File: src/rtl/acc_alu.sv
// acc_alu: accumulator datapath -- ACC register, 4-op ALU, registered zero flag,
// sticky illegal-select flag and a combinational system-bus drive path.
// Optional build macro ACC_ALU_FLAGS_EN adds registered carry/borrow (c_flag)
// and sign (n_flag) outputs that update together with acc_q.
module acc_alu #(
   parameter int WORD_W = 10
) (
   input  logic              clock,
   input  logic              n_reset,
   input  logic              load_ACC,
   input  logic              ALU_ACC,
   input  logic              ALU_add,
   input  logic              ALU_sub,
   input  logic              ALU_xor,
   input  logic              ALU_xnor,
   input  logic              ACC_bus,
   input  logic [WORD_W-1:0] sysbus_in,
   output logic [WORD_W-1:0] sysbus_out,
   output logic              sysbus_drive,
   output logic [WORD_W-1:0] acc_q,
   output logic              z_flag,
`ifdef ACC_ALU_FLAGS_EN
   output logic              c_flag,
   output logic              n_flag,
`endif
   output logic              op_error
);

   logic [WORD_W-1:0] alu_res;
   logic [WORD_W-1:0] acc_d;
   logic              z_q, z_d;
   logic              op_err_q, op_err_d;
   logic              multi_sel;
`ifdef ACC_ALU_FLAGS_EN
   logic [WORD_W:0]   sum_w;
   logic              alu_c;
   logic              c_q, c_d;
   logic              n_q, n_d;
`endif

   // ALU: fixed priority add > sub > xor > xnor, pass-through of the bus when idle
   always_comb begin
      alu_res = sysbus_in;
      if (ALU_add)       alu_res = acc_q + sysbus_in;
      else if (ALU_sub)  alu_res = acc_q - sysbus_in;
      else if (ALU_xor)  alu_res = acc_q ^ sysbus_in;
      else if (ALU_xnor) alu_res = ~(acc_q ^ sysbus_in);
   end

`ifdef ACC_ALU_FLAGS_EN
   // Carry-out of add / borrow of sub; logic ops and bus pass-through clear it
   always_comb begin
      sum_w = {1'b0, acc_q} + {1'b0, sysbus_in};
      alu_c = 1'b0;
      if (ALU_add)      alu_c = sum_w[WORD_W];
      else if (ALU_sub) alu_c = (acc_q < sysbus_in);
   end
`endif

   // More than one op select is a sequencer bug; flagged but the priority result is still used
   assign multi_sel = (ALU_add & (ALU_sub | ALU_xor | ALU_xnor)) |
                      (ALU_sub & (ALU_xor | ALU_xnor)) |
                      (ALU_xor & ALU_xnor);

   // Next-state: everything holds unless load_ACC; zero flag tracks the value being loaded
   always_comb begin
      acc_d    = acc_q;
      z_d      = z_q;
      op_err_d = op_err_q;
`ifdef ACC_ALU_FLAGS_EN
      c_d      = c_q;
      n_d      = n_q;
`endif
      if (load_ACC) begin
         acc_d = ALU_ACC ? alu_res : sysbus_in;
         z_d   = (acc_d == '0);
         if (ALU_ACC && multi_sel) op_err_d = 1'b1;
`ifdef ACC_ALU_FLAGS_EN
         c_d   = ALU_ACC ? alu_c : 1'b0;
         n_d   = acc_d[WORD_W-1];
`endif
      end
   end

   // State registers; async reset leaves ACC zero, so z_flag resets high
   always_ff @(posedge clock or negedge n_reset) begin
      if (!n_reset) begin
         acc_q    <= '0;
         z_q      <= 1'b1;
         op_err_q <= 1'b0;
`ifdef ACC_ALU_FLAGS_EN
         c_q      <= 1'b0;
         n_q      <= 1'b0;
`endif
      end else begin
         acc_q    <= acc_d;
         z_q      <= z_d;
         op_err_q <= op_err_d;
`ifdef ACC_ALU_FLAGS_EN
         c_q      <= c_d;
         n_q      <= n_d;
`endif
      end
   end

   // Bus drive is same-cycle so the sequencer can store ACC to MDR in one state
   assign sysbus_out   = ACC_bus ? acc_q : '0;
   assign sysbus_drive = ACC_bus;
   assign z_flag       = z_q;
   assign op_error     = op_err_q;
`ifdef ACC_ALU_FLAGS_EN
   assign c_flag       = c_q;
   assign n_flag       = n_q;
`endif

endmodule

File: config.mk
export PLATFORM = ihp-sg13g2
export DESIGN_NAME = acc_alu
export DESIGN_NICKNAME = d
export VERILOG_FILES = /design/src/rtl/acc_alu.sv
export SDC_FILE = /design/constraint.sdc
export NUM_CORES = 1
export LEC_CHECK = 0
export BUFFER_PORTS_ARGS = -buffer_cell sg13g2_buf_1
export CORE_AREA = 20 20 121 99
export CTS_BUF_LIST = sg13g2_buf_16
export DETAILED_ROUTE_END_ITERATION = 12
export DIE_AREA = 0 0 141 119
export PLACE_DENSITY = 0.79
export SLEW_MARGIN = 15
export SYNTH_ARGS = -nofsm -noshare
export SYNTH_HDL_FRONTEND = slang
export SYNTH_SLANG_ARGS = --single-unit
File: constraint.sdc
create_clock -name clock -period 2 [get_ports clock]
set_input_delay 0.4 -clock clock [delete_from_list [all_inputs] [get_ports clock]]
set_output_delay 0.4 -clock clock [all_outputs]
set_load 0.01 [all_outputs]
==> results of run 1 <==
[synth_stat cells, drive strengths merged]
library cell,count,area (sq um)
inv,16,92.53
nand3,17,154.2
mux2,3,56.25
xor2,4,58.06
a221oi,13,188.7
xnor2,10,145.2
a21o,9,116.1
or4,5,76.20
buf,29,471.7
or2,7,67.13
a22oi,8,86.79
and3,4,50.80
nand3b,2,25.40
nand2b,11,99.79
nor4,2,21.77
or3,4,50.80
a21oi,28,254.0
dfrbpq,12,587.9
nor3,6,54.43
nand2,38,279.4
nand4,9,97.98
and2,21,192.3
o21ai,39,353.8
and4,3,43.55
nor2,35,257.6
nor2b,10,94.35
[kinds of logic after synthesis]
family | synth area share
multiplexers | 0.01414
AND/OR/NAND/NOR | 0.3937
XOR/XNOR | 0.05110
buffers and inverters | 0.1419
flip-flops | 0.1478
AO/OA/AOI/OAI | 0.2513
[routing by layer]
layer / global-route usage / vias up / wire length (um)
Metal1: - / 1445 / -
Metal2: 0.2105 / 1256 / 5246
Metal3: 0.1293 / 144 / 4582
Metal4: 0.003112 / 0 / 651
Metal5: 0 / - / 0
[critical path, cell delays in order]
cell and delay (ps):
buf_16 50, nand3_1 110, a21o_2 190, o21ai_1 140
buf_1 120, xor2_1 120, mux2_1 180, a221oi_1 210
nand3b_1 130, or4_2 240, nand3b_1 70, nand4_1 100
[cell type report]
cell class	instances	area, sq um
multi-input cells	288	2843
flip-flops and latches	12	587.9
fillers	431	2745
inverters	16	92.53
clock buffers	3	136.1
repair buffers	139	1216
[state kept, by name, indices dropped and copies added (netlist names)]
signal    flops
acc_q        10
op_error      1
z_flag        1
[power groups by stage]
stage / logic, mW / registers (mW) / clock network (mW)
6_report: 0.729 / 0.412 / 0.291
5_1_grt: 0.798 / 0.418 / 0.297
4_1_cts: 0.675 / 0.411 / 0.290
3_5_place_dp: 0.657 / 0.412 / 0
3_3_place_gp: 0.635 / 0.413 / 0
2_1_floorplan: 0.496 / 0.398 / 0
[stage by stage]
stage	TNS (ps)	hold slack, ps
final	-89.86	277.2
after global routing	-330.7	299.6
after CTS	-20.92	279.4
after detailed placement	-748.8	273.8
after global placement	-481.9	272.7
after floorplan	0	289.1
[what timing repair did]
item                                   in CTS  in global routing
endpoints found under the hold margin       0                  0
pin swaps                                  13                 33
setup endpoints to repair                   3                  4
hold buffers                                0                  0
setup buffers                               7                  5
gates resized for setup                     6                 16
[worst min path at each step]
| stage | to | startpoint | cells after the start |
|---|---|---|---|
| finish | op_error$_DFFE_PN0P_ | op_error$_DFFE_PN0P_ | 1 |
| global route | op_error$_DFFE_PN0P_ | op_error$_DFFE_PN0P_ | 1 |
| CTS | op_error$_DFFE_PN0P_ | op_error$_DFFE_PN0P_ | 1 |
| detailed placement | op_error$_DFFE_PN0P_ | op_error$_DFFE_PN0P_ | 1 |
| global placement | op_error$_DFFE_PN0P_ | op_error$_DFFE_PN0P_ | 1 |
| floorplan | op_error$_DFFE_PN0P_ | op_error$_DFFE_PN0P_ | 1 |
==> flow_summary.json, run 1 <==
{
  "status": "finished with violations",
  "violations": "negative setup slack",
  "core_sq_mm": 0.007620,
  "clkTransAtPathRegs_ps": 20,
  "routed_via_density": 6.212,
  "clock_sinks": 12,
  "grt_overflow": 0,
  "fin_cells": 458,
  "antenna_found_initial": 0,
  "most-common-layout-cells": "129 x buf_1, 39 x o21ai_1, 37 x nand2_1",
  "syn_nets": 364,
  "gp_congestion": 0.4888,
  "p_per_area_mw_per_mm2": 293.8,
  "grt_pass1_wl_um": 16420,
  "crit_required_ps": 1990,
  "power_frac_comb": 0.509,
  "finalCritPeriodShare": 1.038,
  "ys_seq_elements": 12,
  "dp_hpwl_um": 8439,
  "grt_pass1_vias": 2681,
  "hold_class": "flop to flop",
  "fanout_violations": 0,
  "chipHeight_um": 119,
  "p_int_mw": 0.9180,
  "drcViolationCount": 0,
  "cp-endpoint": "z_flag$_DFFE_PN1P_",
  "switching_share": 0.3590,
  "routed_wl_um": 10480,
  "slew_violations": 0,
  "syn_area_sq_mm": 0.003977,
  "cts_root_buffer": "buf_16",
  "power.switching_mw": 0.5141,
  "cp_data_arrival_time_ps": 2060,
  "r2r-end": "z_flag$_DFFE_PN1P_",
  "port-buffer-count": 41,
  "fmax_ghz": 0.4817,
  "syn2layout_area_growth_pct": 22.58,
  "numCtsBuffers": 3,
  "firstDrtPassIters": 4,
  "slew_headroom": 0.8900,
  "syn_area_per_cell_sq_um": 11.53,
  "rsz0062_at_grt": "true",
  "drtAntennaViolNets": 0,
  "worst_slack_ps": -75.85,
  "power.total_mw": 1.432,
  "cts.path.max_buffers": 2,
  "dieWidth_um": 141,
  "post_drt_wl_per_cell_um": 22.88,
  "antenna_cells": 0,
  "stdcell_area_sq_mm": 0.004875,
  "worstPathMaxFanout": 4,
  "seqPwrFrac": 0.288,
  "drv_cap": 0,
  "endpoint_kind": "flop",
  "cp-startpoint": "sysbus_in[0]",
  "grtUsageTotal": 0.08303,
  "finalSetupViolCount": 2,
  "rr_worst_depth": 11,
  "placed_cell_area_sq_mm": 0.004462,
  "synth_cells": 345,
  "startpoint_type": "input port",
  "clock_latency_ps": 120,
  "nets": 479,
  "final_util": 0.6398,
  "pwr-share-clk": 0.203,
  "num_rows": 20,
  "tightest_slew_ps": 275.9,
  "place_ws_ps": -252.9,
  "timing.rr.start": "acc_q[0]$_DFFE_PN0P_",
  "vias": 2845,
  "htree_levels": 1,
  "drt_iter0_drc": 221,
  "hold_viol_final": 0,
  "ir_drop_mv": 6.215,
  "cts_tree": "built",
  "yosysUniqueCellTypes": 39,
  "clock_skew_ps": 0.8521,
  "initial_core_util": 0.5219,
  "final_common_cell": "buf_1",
  "leakage_nw": 199.0,
  "min_period_ps": 2076,
  "nWellTaps": 0,
  "ys_seq_area_frac": 0.1478,
  "dieArea_sq_mm": 0.01678,
  "num_io_pins": 42,
  "drive_gt1_frac": 0.06114,
  "grt_max_degree": 9,
  "placedCellCount": 445,
  "ys_warn_count": 1,
  "r2r_setup_slack_ps": -10,
  "crit_type": "input port to flop"
}
Note: power is estimated with default switching activity, not from simulation.
==> inputs of run 2 (changes only) <==
Settings changed: BUFFER_PORTS_ARGS -buffer_cell sg13g2_buf_1 to -buffer_cell sg13g2_buf_2.
==> run 2 against run 1 <==
The run still ends with negative setup slack unresolved. Clock skew hardly changed. Via count is 3.0% lower. Core utilization is 1.7 points lower. Clock power hardly changed. Sequential share of layout area is 0.32 points higher. Non-clock buffer count is 11 lower. Largest cell class unchanged.
==> flow_summary.json, run 2 (synthesized netlist as in run 1, its figures left out) <==
{
  "status": "finished with violations",
  "violations": "negative setup slack",
  "cts_tree": "built",
  "final_util": 0.6231,
  "fin_cells": 447,
  "place_ws_ps": -197.9,
  "p_per_area_mw_per_mm2": 301.5,
  "startpoint_type": "input port",
  "clock_sinks": 12,
  "cts.path.max_buffers": 2,
  "stdcell_area_sq_mm": 0.004748,
  "leakage_nw": 201.2,
  "largest_reg_flops": 10,
  "dp_hpwl_um": 8434,
  "dr_wl_metal3_um": 4562,
  "cp_data_arrival_time_ps": 2030,
  "chipHeight_um": 119,
  "tightest_slew_ps": 251.2,
  "switching_share": 0.3599,
  "rsz0062_at_grt": "true",
  "final_common_cell": "buf_1",
  "finalSetupViolCount": 1,
  "fanout_violations": 0,
  "initial_core_util": 0.5219,
  "clock_latency_ps": 120,
  "slew_violations": 0,
  "nets": 468,
  "dieArea_sq_mm": 0.01678,
  "hold_class": "flop to flop",
  "seqPwrFrac": 0.288,
  "post_drt_wl_per_cell_um": 22.57,
  "crit_slowest_cell": "or4_2",
  "crit_family": "compound AO/OA/AOI/OAI gates",
  "drcViolationCount": 0,
  "port-buffer-count": 41,
  "crit_type": "input port to flop",
  "drtAntennaViolNets": 0,
  "worst_slack_ps": -43.68,
  "grt_max_degree": 9,
  "hold_viol_final": 0,
  "crit_chain": "buf_16 > a221oi_1 > a21o_2 > o21ai_1 > a221oi_1 > buf_8 > buf_1 > a21o_1 > nand3_1 > a21o_1 > or4_2 > nand3b_1 > nand4_1",
  "grt_overflow": 0,
  "critPathBufInv": 3,
  "worstPathMaxFanout": 7,
  "dieWidth_um": 141,
  "dr_wl_metal4_um": 439,
  "num_io_pins": 42,
  "numCtsBuffers": 3,
  "power.total_mw": 1.431,
  "regMostFlops": "acc_q",
  "ir_drop_mv": 4.766,
  "grtUsageTotal": 0.08230,
  "num_rows": 20,
  "gp_congestion": 0.4892,
  "finalCritPeriodShare": 1.022,
  "antenna_found_initial": 0,
  "grt_pass1_vias": 2653,
  "placed_cell_area_sq_mm": 0.004480,
  "endpoint_kind": "flop",
  "min_period_ps": 2044,
  "routed_via_density": 6.172,
  "clkTransAtPathRegs_ps": 20,
  "drive_gt1_frac": 0.1477,
  "p_int_mw": 0.9161,
  "most-common-layout-cells": "77 x buf_1, 47 x buf_2, 39 x o21ai_1",
  "power_frac_comb": 0.511,
  "firstDrtPassIters": 5,
  "cts_root_buffer": "buf_16",
  "antenna_cells": 0,
  "routed_wl_um": 10090,
  "slowest_delay_ps": 230,
  "pwr-share-clk": 0.201,
  "placedCellCount": 436,
  "nWellTaps": 0,
  "core_sq_mm": 0.007620,
  "dr.max_layer_used": "Metal5",
  "drt_iter0_drc": 180,
  "drt-metal2-wl_um": 5049,
  "htree_levels": 1,
  "grt_pass1_wl_um": 16410,
  "slew_headroom": 0.8998,
  "crit_required_ps": 1990,
  "power.switching_mw": 0.5151,
  "drv_cap": 0,
  "syn2layout_area_growth_pct": 19.39,
  "clock_skew_ps": 0.8481,
  "vias": 2759,
  "fmax_ghz": 0.4893
}
run 2: cell types whose count changed in the layout (fill, tap and decap cells not counted):
cell     delta
a21oi_2     -1
buf_16      -3
buf_1      -52
nor2_1      +2
nor2_2      -2
a21oi_1     +1
buf_2      +44
run 2: cell type report:
| class | count | area [sq um] |
|---|---|---|
| Clock buffer | 3 | 136.1 |
| Timing Repair Buffer | 128 | 1101 |
| Sequential cell | 12 | 587.9 |
| Inverter | 16 | 92.53 |
| Multi-Input combinational cell | 288 | 2830 |
| Fill cell | 455 | 2872 |
run 2: path summary, 6_finish.rpt:
path / start / to / slack [ps] / cells after the start
min in group asynchronous: n_reset / acc_q[8]$_DFFE_PN0P_ / 480 / 1
max reg2reg: acc_q[0]$_DFFE_PN0P_ / z_flag$_DFFE_PN1P_ / 70 / 12
max: sysbus_in[2] / z_flag$_DFFE_PN1P_ / -40 / 13
max in group asynchronous: n_reset / acc_q[1]$_DFFE_PN0P_ / 1240 / 2
min reg2reg: op_error$_DFFE_PN0P_ / op_error$_DFFE_PN0P_ / 290 / 1
min: op_error$_DFFE_PN0P_ / op_error$_DFFE_PN0P_ / 290 / 1
run 2: metal layers:
layer	track usage	vias up
Metal1	-	1420
Metal2	0.2091	1238
Metal3	0.1302	99
Metal5	0	-
Metal4	0	2
run 2: power groups by stage:
| stage | Clock, mW | Combinational (mW) | Sequential, mW |
|---|---|---|---|
| after global placement | 0 | 0.661 | 0.411 |
| after detailed placement | 0 | 0.686 | 0.413 |
| final | 0.288 | 0.732 | 0.412 |
| after floorplan | 0 | 0.496 | 0.398 |
| after CTS | 0.290 | 0.712 | 0.412 |
| after global routing | 0.297 | 0.798 | 0.418 |
run 2: what timing repair did:
action | 4_1_cts | 5_1_grt
hold buffers | 0 | 0
setup endpoints to repair | 2 | 4
gates resized for setup | 6 | 0
setup buffers | 4 | 4
pin swaps | 12 | 14
run 2: stage by stage:
| stage | hold WS, ps | TNS [ps] |
|---|---|---|
| after floorplan | 289.1 | 0 |
| after global placement | 273.8 | -246.5 |
| after detailed placement | 284.2 | -539.8 |
| after CTS | 292.0 | -0.4992 |
| after global routing | 297.8 | -510.6 |
| final | 290.1 | -43.68 |
==> inputs of run 3 (changes only) <==
Settings changed: PLACE_DENSITY 0.79 to 0.77.
==> run 3 against run 2 <==
The run still ends with negative setup slack unresolved. Hold slack lost 11 ps. Highest routed layer unchanged. Via count is 1.8% lower. Global-route usage fell by 0.17 points. Sequential power about the same. Register-to-register slack lost 30 ps. Routed wire length increased by 0.81%. Non-clock buffer count shrank 14. Clock power shrank 2%. Critical path depth is 1 lower. Largest power group unchanged. Die area did not move. Core utilization shrank 1.3 points. Critical endpoint unchanged. Largest cell class unchanged.
==> flow_summary.json, run 3 (synthesized netlist as in run 1, its figures left out) <==
{
  "status": "finished with violations",
  "violations": "negative setup slack",
  "vias": 2710,
  "finalCritPeriodShare": 1.002,
  "crit_family": "simple AND/OR/NAND/NOR gates",
  "cts.path.max_buffers": 2,
  "final_common_cell": "buf_1",
  "dr_wl_metal3_um": 4796,
  "chipHeight_um": 119,
  "routed_wl_um": 10170,
  "switching_share": 0.3592,
  "post_drt_wl_per_cell_um": 23.49,
  "place_ws_ps": -164.1,
  "antenna_cells": 0,
  "regMostFlops": "acc_q",
  "cts_tree": "built",
  "hold_class": "flop to flop",
  "numCtsBuffers": 3,
  "largest_reg_flops": 10,
  "min_period_ps": 2005,
  "fin_hold_ws_ps": 278.9,
  "grt_pass1_wl_um": 16050,
  "syn2layout_area_growth_pct": 16.88,
  "clkTransAtPathRegs_ps": 20,
  "r2r_setup_slack_ps": 40,
  "firstDrtPassIters": 4,
  "clock_latency_ps": 120,
  "routed_via_density": 6.259,
  "fanout_violations": 0,
  "crit_top_cell": "nand3b_1",
  "antenna_found_initial": 0,
  "pwr-share-clk": 0.201,
  "critPathBufInv": 2,
  "startpoint_type": "input port",
  "drv_cap": 0,
  "endpoint_kind": "flop",
  "p_int_mw": 0.8964,
  "dieWidth_um": 141,
  "finalSetupViolCount": 1,
  "slew_violations": 0,
  "drcViolationCount": 0,
  "worstPathMaxFanout": 5,
  "grt_overflow": 0,
  "rsz0062_at_grt": "true",
  "power.total_mw": 1.399,
  "grtUsageTotal": 0.08060,
  "ir_drop_mv": 3.746,
  "dr_wl_metal4_um": 559,
  "fmax_ghz": 0.4989,
  "core_sq_mm": 0.007620,
  "slew_headroom": 0.8967,
  "htree_levels": 1,
  "gp_congestion": 0.4805,
  "num_rows": 20,
  "fillCellCount": 444,
  "stdcell_area_sq_mm": 0.004648,
  "worst_slack_ps": -4.507,
  "port-buffer-count": 41,
  "initial_core_util": 0.5219,
  "dieArea_sq_mm": 0.01678,
  "seqPwrFrac": 0.296,
  "p_per_area_mw_per_mm2": 301.0,
  "hold_viol_final": 0,
  "grt_max_degree": 9,
  "power.switching_mw": 0.5026,
  "num_io_pins": 42,
  "hold_buffers": 0,
  "drt-metal2-wl_um": 4776,
  "tightest_slew_ps": 259.0,
  "power_frac_comb": 0.504,
  "leakage_nw": 209.5,
  "cp_data_arrival_time_ps": 1990,
  "nets": 454,
  "crit_required_ps": 1990,
  "slowest_delay_ps": 210,
  "drt_iter0_drc": 144,
  "cts_root_buffer": "buf_16",
  "drtAntennaViolNets": 0,
  "crit_type": "input port to flop",
  "nWellTaps": 0,
  "clock_skew_ps": 0.2194,
  "most-common-layout-cells": "66 x buf_1, 43 x buf_2, 39 x o21ai_1",
  "clock_sinks": 12,
  "crit_chain": "buf_8 > nand3_1 > a21o_2 > o21ai_1 > xor2_1 > mux2_1 > a221oi_1 > buf_2 > nand3b_1 > or4_2 > nand3b_1 > nand4_1",
  "dp_hpwl_um": 8430,
  "grt_pass1_vias": 2589,
  "crit_slowest_cell": "or4_2",
  "drive_gt1_frac": 0.1478,
  "placed_cell_area_sq_mm": 0.004414
}
## run 3: power by group through the flow
stage	registers [mW]	logic (mW)	clock network, mW
floorplan	0.398	0.496	0
global placement	0.413	0.656	0
detailed placement	0.415	0.676	0
CTS	0.414	0.684	0.284
global route	0.421	0.771	0.291
finish	0.414	0.705	0.281
## run 3: final cells by class
class                   instances  area, sq um  share of cell area
multi-input cells             288         2832              0.6093
repair buffers                114        999.7              0.2151
flip-flops and latches         12        587.9              0.1265
clock buffers                   3        136.1             0.02927
inverters                      16        92.53             0.01991
## run 3: what timing repair did
item | 4_1_cts | 5_1_grt
gates resized for setup | 0 | 8
pin swaps | 1 | 16
setup buffers | 2 | 1
setup endpoints to repair | 1 | 4
## run 3: per-stage QoR
| step | setup TNS (ps) | cells | util |
|---|---|---|---|
| 2_1_floorplan | 0 | 345 | - |
| 3_3_place_gp | -144.0 | 427 | 0.5793 |
| 3_5_place_dp | -349.2 | 427 | 0.5793 |
| 4_1_cts | 0 | 432 | 0.5993 |
| 5_1_grt | -192.7 | 433 | 0.6100 |
| 6_report | -4.507 | 433 | 0.6100 |
## run 3: routing by layer
metal,track usage,share of wire,vias to the layer above
Metal1,-,-,1398
Metal5,0,0.0038,-
Metal3,0.1334,0.47,100
Metal2,0.1969,0.47,1210
Metal4,0,0.055,2
## run 3: final timing paths
kind	start	to	cells after the start
setup reg to reg	acc_q[2]$_DFFE_PN0P_	z_flag$_DFFE_PN1P_	11
setup / recovery	sysbus_in[1]	z_flag$_DFFE_PN1P_	12
hold reg to reg	op_error$_DFFE_PN0P_	op_error$_DFFE_PN0P_	1
min in group asynchronous	n_reset	acc_q[7]$_DFFE_PN0P_	1
hold / removal	op_error$_DFFE_PN0P_	op_error$_DFFE_PN0P_	1
max in group asynchronous	n_reset	acc_q[1]$_DFFE_PN0P_	2
